### src/rtl/traffic_pkg.sv
// Shared definitions for the traffic density estimator: level codes, lane
// indices and the threshold quantiser used by every lane.
package traffic_pkg;

  typedef enum logic [1:0] {
    LVL_NONE = 2'b00,
    LVL_LOW  = 2'b01,
    LVL_MED  = 2'b10,
    LVL_HIGH = 2'b11
  } level_t;

  localparam int DIR_N = 0;
  localparam int DIR_S = 1;
  localparam int DIR_E = 2;
  localparam int DIR_W = 3;

  function automatic level_t quant(input int x, input int th_low, input int th_med,
                                   input int th_high);
    if (x >= th_high) return LVL_HIGH;
    if (x >= th_med)  return LVL_MED;
    if (x >= th_low)  return LVL_LOW;
    return LVL_NONE;
  endfunction

endpackage

### src/rtl/lane_vehicle_counter.sv
// One approach lane: 2-flop synchroniser, debounce, rising-edge vehicle strobe
// and a saturating per-window vehicle counter with overflow flag.
module lane_vehicle_counter #(
  parameter int DEBOUNCE_CYC = 8,
  parameter int CNT_W        = 8
) (
  input  logic             clk,
  input  logic             reset_n,
  input  logic             det,
  input  logic             win_end,
  output logic [CNT_W-1:0] count_at_end,
  output logic             ovf_at_end
);

  localparam int              DW        = $clog2(DEBOUNCE_CYC + 1);
  localparam logic [CNT_W-1:0] CNT_MAX  = '1;
  localparam logic [DW-1:0]   DCNT_LAST = DW'(DEBOUNCE_CYC - 1);

  logic [1:0]       sync_p;
  logic             sync;
  logic             deb;
  logic [DW-1:0]    dcnt;
  logic             veh_evt;
  logic [CNT_W-1:0] vcnt;
  logic [CNT_W-1:0] vcnt_next;
  logic             vcnt_full;
  logic             ovf_pend;

  function automatic logic [CNT_W-1:0] sat_inc(input logic [CNT_W-1:0] x, input logic inc);
    if (inc && (x != CNT_MAX)) return x + 1'b1;
    return x;
  endfunction

  assign sync      = sync_p[1];
  // The strobe fires in the cycle whose closing edge accepts the new high level.
  assign veh_evt   = sync & ~deb & (dcnt == DCNT_LAST);
  assign vcnt_full = (vcnt == CNT_MAX);
  assign vcnt_next = sat_inc(vcnt, veh_evt);

  assign count_at_end = vcnt_next;
  assign ovf_at_end   = ovf_pend | (veh_evt & vcnt_full);

  // Synchroniser and debounce
  always_ff @(posedge clk or negedge reset_n) begin
    if (!reset_n) begin
      sync_p <= '0;
      deb    <= 1'b0;
      dcnt   <= '0;
    end else begin
      sync_p <= {sync_p[0], det};
      if (sync == deb) begin
        dcnt <= '0;
      end else if (dcnt == DCNT_LAST) begin
        deb  <= sync;
        dcnt <= '0;
      end else begin
        dcnt <= dcnt + 1'b1;
      end
    end
  end

  // Window accumulation
  always_ff @(posedge clk or negedge reset_n) begin
    if (!reset_n) begin
      vcnt     <= '0;
      ovf_pend <= 1'b0;
    end else if (win_end) begin
      vcnt     <= '0;
      ovf_pend <= 1'b0;
    end else begin
      vcnt <= vcnt_next;
      if (veh_evt && vcnt_full) ovf_pend <= 1'b1;
    end
  end

endmodule

### src/rtl/traffic_density_estimator.sv
// Four-lane traffic density estimator: per-window vehicle counts quantised with
// downward hysteresis into registered 2-bit density levels.
module traffic_density_estimator
  import traffic_pkg::*;
#(
  parameter int WINDOW_CYC   = 6000,
  parameter int DEBOUNCE_CYC = 8,
  parameter int CNT_W        = 8,
  parameter int TH_LOW       = 3,
  parameter int TH_MED       = 8,
  parameter int TH_HIGH      = 15,
  parameter int HYST         = 1
) (
  input  logic       clk,
  input  logic       reset_n,
  input  logic       det_north,
  input  logic       det_south,
  input  logic       det_east,
  input  logic       det_west,
  output logic [1:0] sensor_north,
  output logic [1:0] sensor_south,
  output logic [1:0] sensor_east,
  output logic [1:0] sensor_west,
  output logic       sample_valid,
  output logic [3:0] cnt_overflow
);

  localparam int              WW       = (WINDOW_CYC > 2) ? $clog2(WINDOW_CYC) : 1;
  localparam logic [WW-1:0]   WIN_LAST = WW'(WINDOW_CYC - 1);
  localparam logic [CNT_W:0]  HYST_EXT = (CNT_W + 1)'(HYST);

  logic [WW-1:0] win_cnt;
  logic          win_end;
  logic [3:0]    det_vec;
  level_t        lvl      [4];
  level_t        lvl_next [4];
  logic [3:0]    ovf_next;
  logic [3:0]    ovf_p1;
  logic          vld_p1;

  function automatic level_t next_level(input level_t cur, input level_t raw,
                                        input level_t down);
    if (raw > cur)  return raw;
    if (down < cur) return down;
    return cur;
  endfunction

  assign win_end = (win_cnt == WIN_LAST);
  assign det_vec = {det_west, det_east, det_south, det_north};

  for (genvar i = 0; i < 4; i++) begin : g_lane
    logic [CNT_W-1:0] cnt;
    logic             ovf;
    logic [CNT_W:0]   cnt_hyst;

    lane_vehicle_counter #(
      .DEBOUNCE_CYC (DEBOUNCE_CYC),
      .CNT_W        (CNT_W)
    ) u_lane (
      .clk          (clk),
      .reset_n      (reset_n),
      .det          (det_vec[i]),
      .win_end      (win_end),
      .count_at_end (cnt),
      .ovf_at_end   (ovf)
    );

    // One extra bit so the hysteresis sum never wraps past a saturated count.
    assign cnt_hyst    = {1'b0, cnt} + HYST_EXT;
    assign lvl_next[i] = next_level(lvl[i],
                                    quant(int'(cnt), TH_LOW, TH_MED, TH_HIGH),
                                    quant(int'(cnt_hyst), TH_LOW, TH_MED, TH_HIGH));
    assign ovf_next[i] = ovf;
  end

  // Window end -> registered outputs
  always_ff @(posedge clk or negedge reset_n) begin
    if (!reset_n) begin
      win_cnt <= '0;
      vld_p1  <= 1'b0;
      ovf_p1  <= '0;
      for (int i = 0; i < 4; i++) lvl[i] <= LVL_NONE;
    end else begin
      win_cnt <= win_end ? '0 : win_cnt + 1'b1;
      vld_p1  <= win_end;
      if (win_end) begin
        ovf_p1 <= ovf_next;
        for (int i = 0; i < 4; i++) lvl[i] <= lvl_next[i];
      end
    end
  end

  assign sensor_north = lvl[DIR_N];
  assign sensor_south = lvl[DIR_S];
  assign sensor_east  = lvl[DIR_E];
  assign sensor_west  = lvl[DIR_W];
  assign sample_valid = vld_p1;
  assign cnt_overflow = ovf_p1;

endmodule

### config.mk
export PLATFORM = asap7
export DESIGN_NAME = traffic_density_estimator
export DESIGN_NICKNAME = d
export VERILOG_FILES = /design/src/rtl/traffic_pkg.sv /design/src/rtl/lane_vehicle_counter.sv /design/src/rtl/traffic_density_estimator.sv
export SDC_FILE = /design/constraint.sdc
export NUM_CORES = 1
export LEC_CHECK = 0
export ABC_AREA = 1
export BUFFER_PORTS_ARGS = -buffer_cell BUFx3_ASAP7_75t_R
export CAP_MARGIN = 0
export CORE_UTILIZATION = 62
export CORNER = WC
export CTS_CLUSTER_SIZE = 28
export DETAILED_ROUTE_END_ITERATION = 10
export PLACE_DENSITY = 0.86
export SYNTH_ARGS = -nofsm -noshare
export SYNTH_HDL_FRONTEND = slang
export SYNTH_SLANG_ARGS = --single-unit
export TNS_END_PERCENT = 1
### constraint.sdc
# times in ps, capacitances in fF
create_clock -name clk -period 840 [get_ports clk]
set_input_delay 168 -clock clk [delete_from_list [all_inputs] [get_ports clk]]
set_output_delay 168 -clock clk [all_outputs]
set_load 10 [all_outputs]
# Word level (Yosys, flattened, before mapping)

Cells that the tools add are included.

Equality and inequality tests: 17
Multiplexer cells: 157
Bitwise logic cells: 24
Add/subtract/negate cells: 13
$lt $le $gt $ge: 32
Reductions and logical operators: 24

Operator list:

| kind                                                                                 | count |
|---|---|
| 2-bit 2-to-1 mux                                                                     | 64 |
| 8-bit 2-to-1 mux                                                                     | 12 |
| 9-bit by 4-bit greater-or-equal comparator with 1-bit output (second input constant) | 8 |
| 1-bit 2-to-1 mux                                                                     | 72 |
| 8-bit by 4-bit greater-or-equal comparator with 1-bit output (second input constant) | 8 |
| 8-bit by 1-bit adder with 9-bit output (second input constant)                       | 4 |
| 9-bit by 2-bit greater-or-equal comparator with 1-bit output (second input constant) | 4 |
| 8-bit by 1-bit adder with 8-bit output (second input constant)                       | 4 |
| 8-bit == test (second input constant)                                                | 4 |
| 8-bit by 2-bit greater-or-equal comparator with 1-bit output (second input constant) | 4 |
| 4-bit 2-to-1 mux                                                                     | 8 |
| 8-bit != test (second input constant)                                                | 4 |
| 4-bit by 1-bit adder with 4-bit output (second input constant)                       | 4 |
| 4-bit by 3-bit == test with 1-bit output (second input constant)                     | 4 |
| 2-bit AND reduction                                                                  | 8 |
| 2-bit nonzero test                                                                   | 8 |
| 13-bit by 1-bit adder with 13-bit output (second input constant)                     | 1 |
| 13-bit == test (second input constant)                                               | 1 |
| 13-bit 2-to-1 mux                                                                    | 1 |
| 1-bit bitwise AND                                                                    | 12 |
| 2-bit > comparator                                                                   | 4 |
| 1-bit logical AND                                                                    | 8 |
| 2-bit less-than comparator                                                           | 4 |
| 1-bit NOT                                                                            | 8 |
| 2 further kinds                                                                      | 8 |

Output and inout port bits: 13
Flip-flop bits (word level): 90
Logic and storage cells: 294
Input bits: 6

# Logic depth before layout (Yosys ltp)

Depth after elaboration: 20
Depth in mapped cells: 18
Gate-level depth less buffers: 18

# By module

A second synthesis with hierarchy kept.

Cells, all modules: 678
Area total of the unflattened synthesis: 89.813 µm²

By module, submodules not included:

| module                    | area each (µm²) | sequential area each (µm²) | times used | cells each |
|---|---|---|---|---|
| lane_vehicle_counter      | 14.347          | 6.065                      | 4          | 102 |
| traffic_density_estimator | 32.426          | 9.856                      | 1          | 270 |

# Least setup slack after synthesis

No wires, ideal clock.

Path type: register -> register
Start point: register g_lane[3].u_lane.vcnt[1]
End point: register lvl, in the netlist sensor_west[0]
Arrival: 600.3 ps
Setup time: 37.0 ps
Clock period less this slack: 637.3 ps
Path buffers: 0
Path slack: 202.7 ps
Cell stages (with the launch flop): 18
Required time: 803.0 ps
Cell sequence: DFFASRHQNx1 > NOR2x1 > AND2x4 > NAND2x2 > NOR3x2 > NOR2x2 > NAND2x2 > NOR2x1 > AOI21x1 > NAND2x1 > NOR2x1 > NAND2x2 > NOR2x2 > INVx1 > OAI21x1 > OAI21x1 > NAND2x1 > NAND2x2

Cells in the longest elaborated chain, start to end: 17
Elaborated cells between the ends (all ways): 46
Classes of those cells: 2 x add/sub; 8 x order compare; 1 x eq/ne; 32 x mux; 3 x reduce/logical

RTL lines:

| what                                                                                           | RTL line                        | RTL |
|---|---|---|
| from (decl)                                                                                    | lane_vehicle_counter.sv:24      | `logic [CNT_W-1:0] vcnt;` |
| from (signal assigned)                                                                         | lane_vehicle_counter.sv:71      | `vcnt <= vcnt_next;` |
| parallel branches: the longest is 3 deep, another holds 8-bit by 1-bit adder with 8-bit output | --                              |  |
| 8-bit 2-to-1 mux *                                                                             | lane_vehicle_counter.sv:31      | `return x;` |
| 8-bit by 1-bit adder with 9-bit output                                                         | traffic_density_estimator.sv:69 | `assign cnt_hyst = {1'b0, cnt} + HYST_EXT;` |
| 9-bit by 2-bit greater-or-equal comparator with 1-bit output                                   | traffic_pkg.sv:21               | `if (x >= th_low) return LVL_LOW;` |
| 1-bit 2-to-1 mux (2 in series)                                                                 | traffic_pkg.sv:21               |  |
| 1-bit 2-to-1 mux                                                                               | traffic_pkg.sv:20               | `if (x >= th_med) return LVL_MED;` |
| 2-bit 2-to-1 mux                                                                               | traffic_pkg.sv:22               | `return LVL_NONE;` |
| 2-bit 2-to-1 mux                                                                               | traffic_pkg.sv:21               |  |
| 2-bit 2-to-1 mux                                                                               | traffic_pkg.sv:20               |  |
| 2-bit less-than comparator                                                                     | traffic_density_estimator.sv:44 | `if (down < cur) return down;` |
| 1-bit 2-to-1 mux (2 in series)                                                                 | traffic_density_estimator.sv:44 |  |
| 2-bit nonzero test (no line)                                                                   | --                              |  |
| 2-bit AND reduction (no line)                                                                  | --                              |  |
| to (decl)                                                                                      | traffic_density_estimator.sv:35 | `level_t lvl [4];` |

Every way passes the cells marked *. The select of a mux whose other input is x is not followed.
A chain may end at the register's enable or synchronous reset.

# Final worst setup path

Start point: register g_lane[1].u_lane.dcnt[0]
End point: register lvl, in the netlist sensor_south[1]

Cells in the longest elaborated chain, start to end: 18
Elaborated cells between the ends (all ways): 45
Classes of those cells: 1 x add/sub; 8 x order compare; 1 x eq/ne; 31 x mux; 1 x bitwise; 3 x reduce/logical

RTL lines:

| what                                                         | RTL line                        | RTL |
|---|---|---|
| from (decl)                                                  | lane_vehicle_counter.sv:22      | `logic [DW-1:0] dcnt;` |
| from (signal assigned)                                       | lane_vehicle_counter.sv:57      | `dcnt <= dcnt + 1'b1;` |
| 4-bit by 3-bit == test with 1-bit output *                   | lane_vehicle_counter.sv:36      | `assign veh_evt = sync & ~deb & (dcnt == DCNT_LAST);` |
| 1-bit bitwise AND *                                          | lane_vehicle_counter.sv:36      |  |
| 1-bit logical AND *                                          | lane_vehicle_counter.sv:30      | `if (inc && (x != CNT_MAX)) return x + 1'b1;` |
| 1-bit 2-to-1 mux *                                           | lane_vehicle_counter.sv:30      |  |
| 8-bit 2-to-1 mux *                                           | lane_vehicle_counter.sv:31      |  |
| 8-bit by 1-bit adder with 9-bit output                       | traffic_density_estimator.sv:69 |  |
| 9-bit by 2-bit greater-or-equal comparator with 1-bit output | traffic_pkg.sv:21               |  |
| 1-bit 2-to-1 mux (2 in series)                               | traffic_pkg.sv:21               |  |
| 1-bit 2-to-1 mux                                             | traffic_pkg.sv:20               |  |
| 2-bit 2-to-1 mux                                             | traffic_pkg.sv:22               |  |
| 2-bit 2-to-1 mux                                             | traffic_pkg.sv:21               |  |
| 2-bit 2-to-1 mux                                             | traffic_pkg.sv:20               |  |
| 2-bit less-than comparator                                   | traffic_density_estimator.sv:44 |  |
| 1-bit 2-to-1 mux (2 in series)                               | traffic_density_estimator.sv:44 |  |
| 2-bit nonzero test (no line)                                 | --                              |  |
| 2-bit AND reduction (no line)                                | --                              |  |

Every way passes the cells marked *; elsewhere a longest branch is shown, timed or not. The select of a mux whose other input is x is not followed.

==> results.yml <==
run_status:
  outcome: "complete, no violations"
power:
  ir_worst_vdd_uv: 816
  power_density_nw_per_um2: 1970
  p_leak_uw: 1.09
clock_tree:
  root_buffer: "BUFx4"
  clk_pin_slew_ps: 43
  cts-hold-fix-buffers: 0
  clk_latency_ps: 100
  tritoncts: "built"
  clock_path_buffers: 2
  cts_made_buffers: 9
  cts_resized: 0
  htreeDepth: 3
  clock_sinks: 90
  cts_setup_buffers: 0
drt:
  wl_per_cell_microns: 1.50
  final_antenna_net_count: 0
  routed_via_density: 6.24
  wl_m2_microns: 458
  drt_pass1_iterations: 2
  drc: 0
  wl_m4_microns: 86
  drtIter0Drc: 112
  dr_total_vias: 5234
  dr_wl_m3_microns: 698
  totalWireLength_microns: 1260
worst_hold_path:
  hold_start: "det_east"
  holdPathEnd: "g_lane[2].u_lane.sync_p[0]"
  hold_depth: 1
  min_path_type: "in -> reg"
layout:
  final_area_sq_um: 95.9
  nFillCells: 684
  multiInputGateArea_sq_um: 46.3
  area_growth_pct: 10.8
  layout.nets: 754
  post-route-util: 0.702
  antennaDiodeCount: 0
  regArea_sq_um: 34.1
  drive_gt1_frac: 0.227
floorplan:
  fp.dieH_microns: 13.8
  pin_count: 19
  core_area_sq_um: 137
  dieArea_sq_um: 191
  num_rows: 43
  die_w_microns: 13.8
  initial_core_util: 0.633
yosys:
  yosysTopAreaCell: "DFFASRHQNx1"
  async_flop_share: 1.00
  netlist_area_sq_um: 86.6
  netlist_instances: 634
  yosys_warnings: 1
  ys.flop_type: "DFFASRHQNx1"
  synth.area.top_cells: "DFFASRHQNx1 39%, NOR2x1 7.3%, NAND2x1 6.3%, OAI21x1 6.2%, INVx1 5.3%"
  synth_compound_area_frac: 0.134
  synthTopCellsByCount: "104 x INVx1, 90 x DFFASRHQNx1, 72 x NOR2x1, 62 x NAND2x1, 46 x OAI21x1"
  post-synth-top-count-cell: "INVx1"
  synth_top_area_frac: 0.394
  synth_seq_cells: 90
  ys_types: 34
  yosysSeqAreaShare: 0.394
  synth_xor_area_frac: 0.0520
  synth_comb_area_leader: "simple AND/OR/NAND/NOR gates"
  avgSynthCellArea_sq_um: 0.137
  yosys.area_share.adder: 0
  yosys.area_share.simple: 0.349
worst_setup_path:
  startpoint_type: "flop"
  crit_required_ps: 910
  cp-end-kind: "flop"
  reg2reg_from: "g_lane[1].u_lane.dcnt[0]"
  path_class: "reg -> reg"
  reg2reg_depth: 16
  r2r-end: "sensor_south[1]"
  crit_fanout: 9
  r2r_setup_slack_ps: 168
  worst_ep_arrival_time_ps: 742
placed_design:
  dp.final_hpwl_microns: 987
  io_buffers: 18
  place.gp.congestion: 0.560
  place_area_sq_um: 94.3
timing:
  layout_min_cycle_time_ps: 672
  fin_hold_ws_ps: 60.7
  fmax_mhz: 1490
  final_max_slew_viol_count: 0
  rsz0062_at_grt: "no"
  skew_ps: 8.49
  slew_headroom: 0.373
  finalSetupViolCount: 0
  finalHoldViolations: 0
  tightest_slew_ps: 201
  finalSetupTns_ps: 0
  fin_crit_sh: 0.800
global_route:
  grt_max_degree: 57
  grt_use_total: 0.0864
  grt_pass1_wl_microns: 2210
  grt_overflow_total: 0
  grt_pass1_vias: 5214
flow_run:
  cap_violations: 0
==> sequential cells by signal (all words and copies together), names as in the netlist <==
name	count
g_lane.u_lane.vcnt	32
g_lane.u_lane.deb	4
sensor_south	2
win_cnt	13
sensor_east	2
g_lane.u_lane.dcnt	16
sensor_north	2
sensor_west	2
g_lane.u_lane.ovf_pend	4
sample_valid	1
g_lane.u_lane.sync_p	8
cnt_overflow	4
==> cell families after synthesis <==
family,Yosys count
xor gates and xnor gates,28
DFF,90
other,1
AOI/OAI and AO/OA,105
and+or+nand+nor,282
buffers and inverters,128
==> cell type report <==
cell class	count	area share
multi-input cells	415	0.483
flip-flops and latches	90	0.356
inverters	121	0.0582
tie cells	90	0.0410
well taps	86	0.0261
repair buffers	21	0.0191
clock buffers	11	0.0122
clock inverters	5	0.00486
==> worst max-delay path by stage <==
stage,start,to,slack [ps]
2_1_floorplan,g_lane[3].u_lane.vcnt[1],sensor_west[0],203
3_3_place_gp,g_lane[1].u_lane.dcnt[0],sensor_south[1],184
3_5_place_dp,g_lane[1].u_lane.dcnt[0],sensor_south[1],171
4_1_cts,g_lane[1].u_lane.vcnt[1],sensor_south[1],164
5_1_grt,g_lane[1].u_lane.dcnt[0],sensor_south[1],134
6_report,g_lane[1].u_lane.dcnt[0],sensor_south[1],168
==> metrics by stage <==
step           total power (uW)  setup slack [ps]  instances
6_report                    189               168        839
5_1_grt                     196               134        839
4_1_cts                     190               164        839
3_5_place_dp                134               171        823
3_3_place_gp                133               184        823
2_1_floorplan               128               203        723
==> report_power, final <==
group	internal, uW	switching [uW]
Sequential	74.4	10.1
Clock	21.9	34.5
Combinational	20.1	26.6
Total	116	71.3
==> critical path: stages (launching register included) <==
cell	delay, ps
DFFASRHQNx1	113
NOR2x2	36
NAND2x2	29
NOR2x2	22
NAND2x2	23
NOR2x2	23
NAND2x2	51
NOR2x2	36
NAND2x2	25
NOR2x1	31
NOR3x1	54
NAND3x2	38
NOR3x1	45
AOI21x1	35
AOI21x1	32
NAND2x1	28
NAND2x2	22
==> routing by layer <==
layer / GRT usage / share of wire / vias to the layer above
M2: 0.178 / 0.36 / 2917
M7: 0 / 0 / -
M6: 0 / 0 / 0
M3: 0.195 / 0.55 / 185
M4: 0.0291 / 0.068 / 23
M1: - / - / 2109
M5: 0.0163 / 0.012 / 0
==> layout by cell type (no fill, tap or decap) <==
cell	n
NOR2x1	72
AND5x1	3
OR3x1	5
INVx5	2
AND2x4	6
AND4x1	2
INVx4	1
NAND3x1	10
OA21x2	9
INVx6	1
AO21x1	19
OAI21x1	46
AND4x2	1
OR5x1	2
AND2x2	26
XOR2x2	18
DFFASRHQNx1	90
NAND3x2	3
OR4x1	3
BUFx4	10
NAND2x2	24
BUFx2	2
XNOR2x2	9
BUFx8	1
NOR2x2	18
TIEHIx1	90
INVx3	3
OA211x2	1
NAND2x1	62
AND3x1	33
INVx2	15
AOI21x1	29
NOR3x1	10
XNOR2x1	1
NOR3x2	1
INVx1	104
BUFx3	19
AND5x2	1
AOI211x1	1
(Power assumes the default switching activity.)
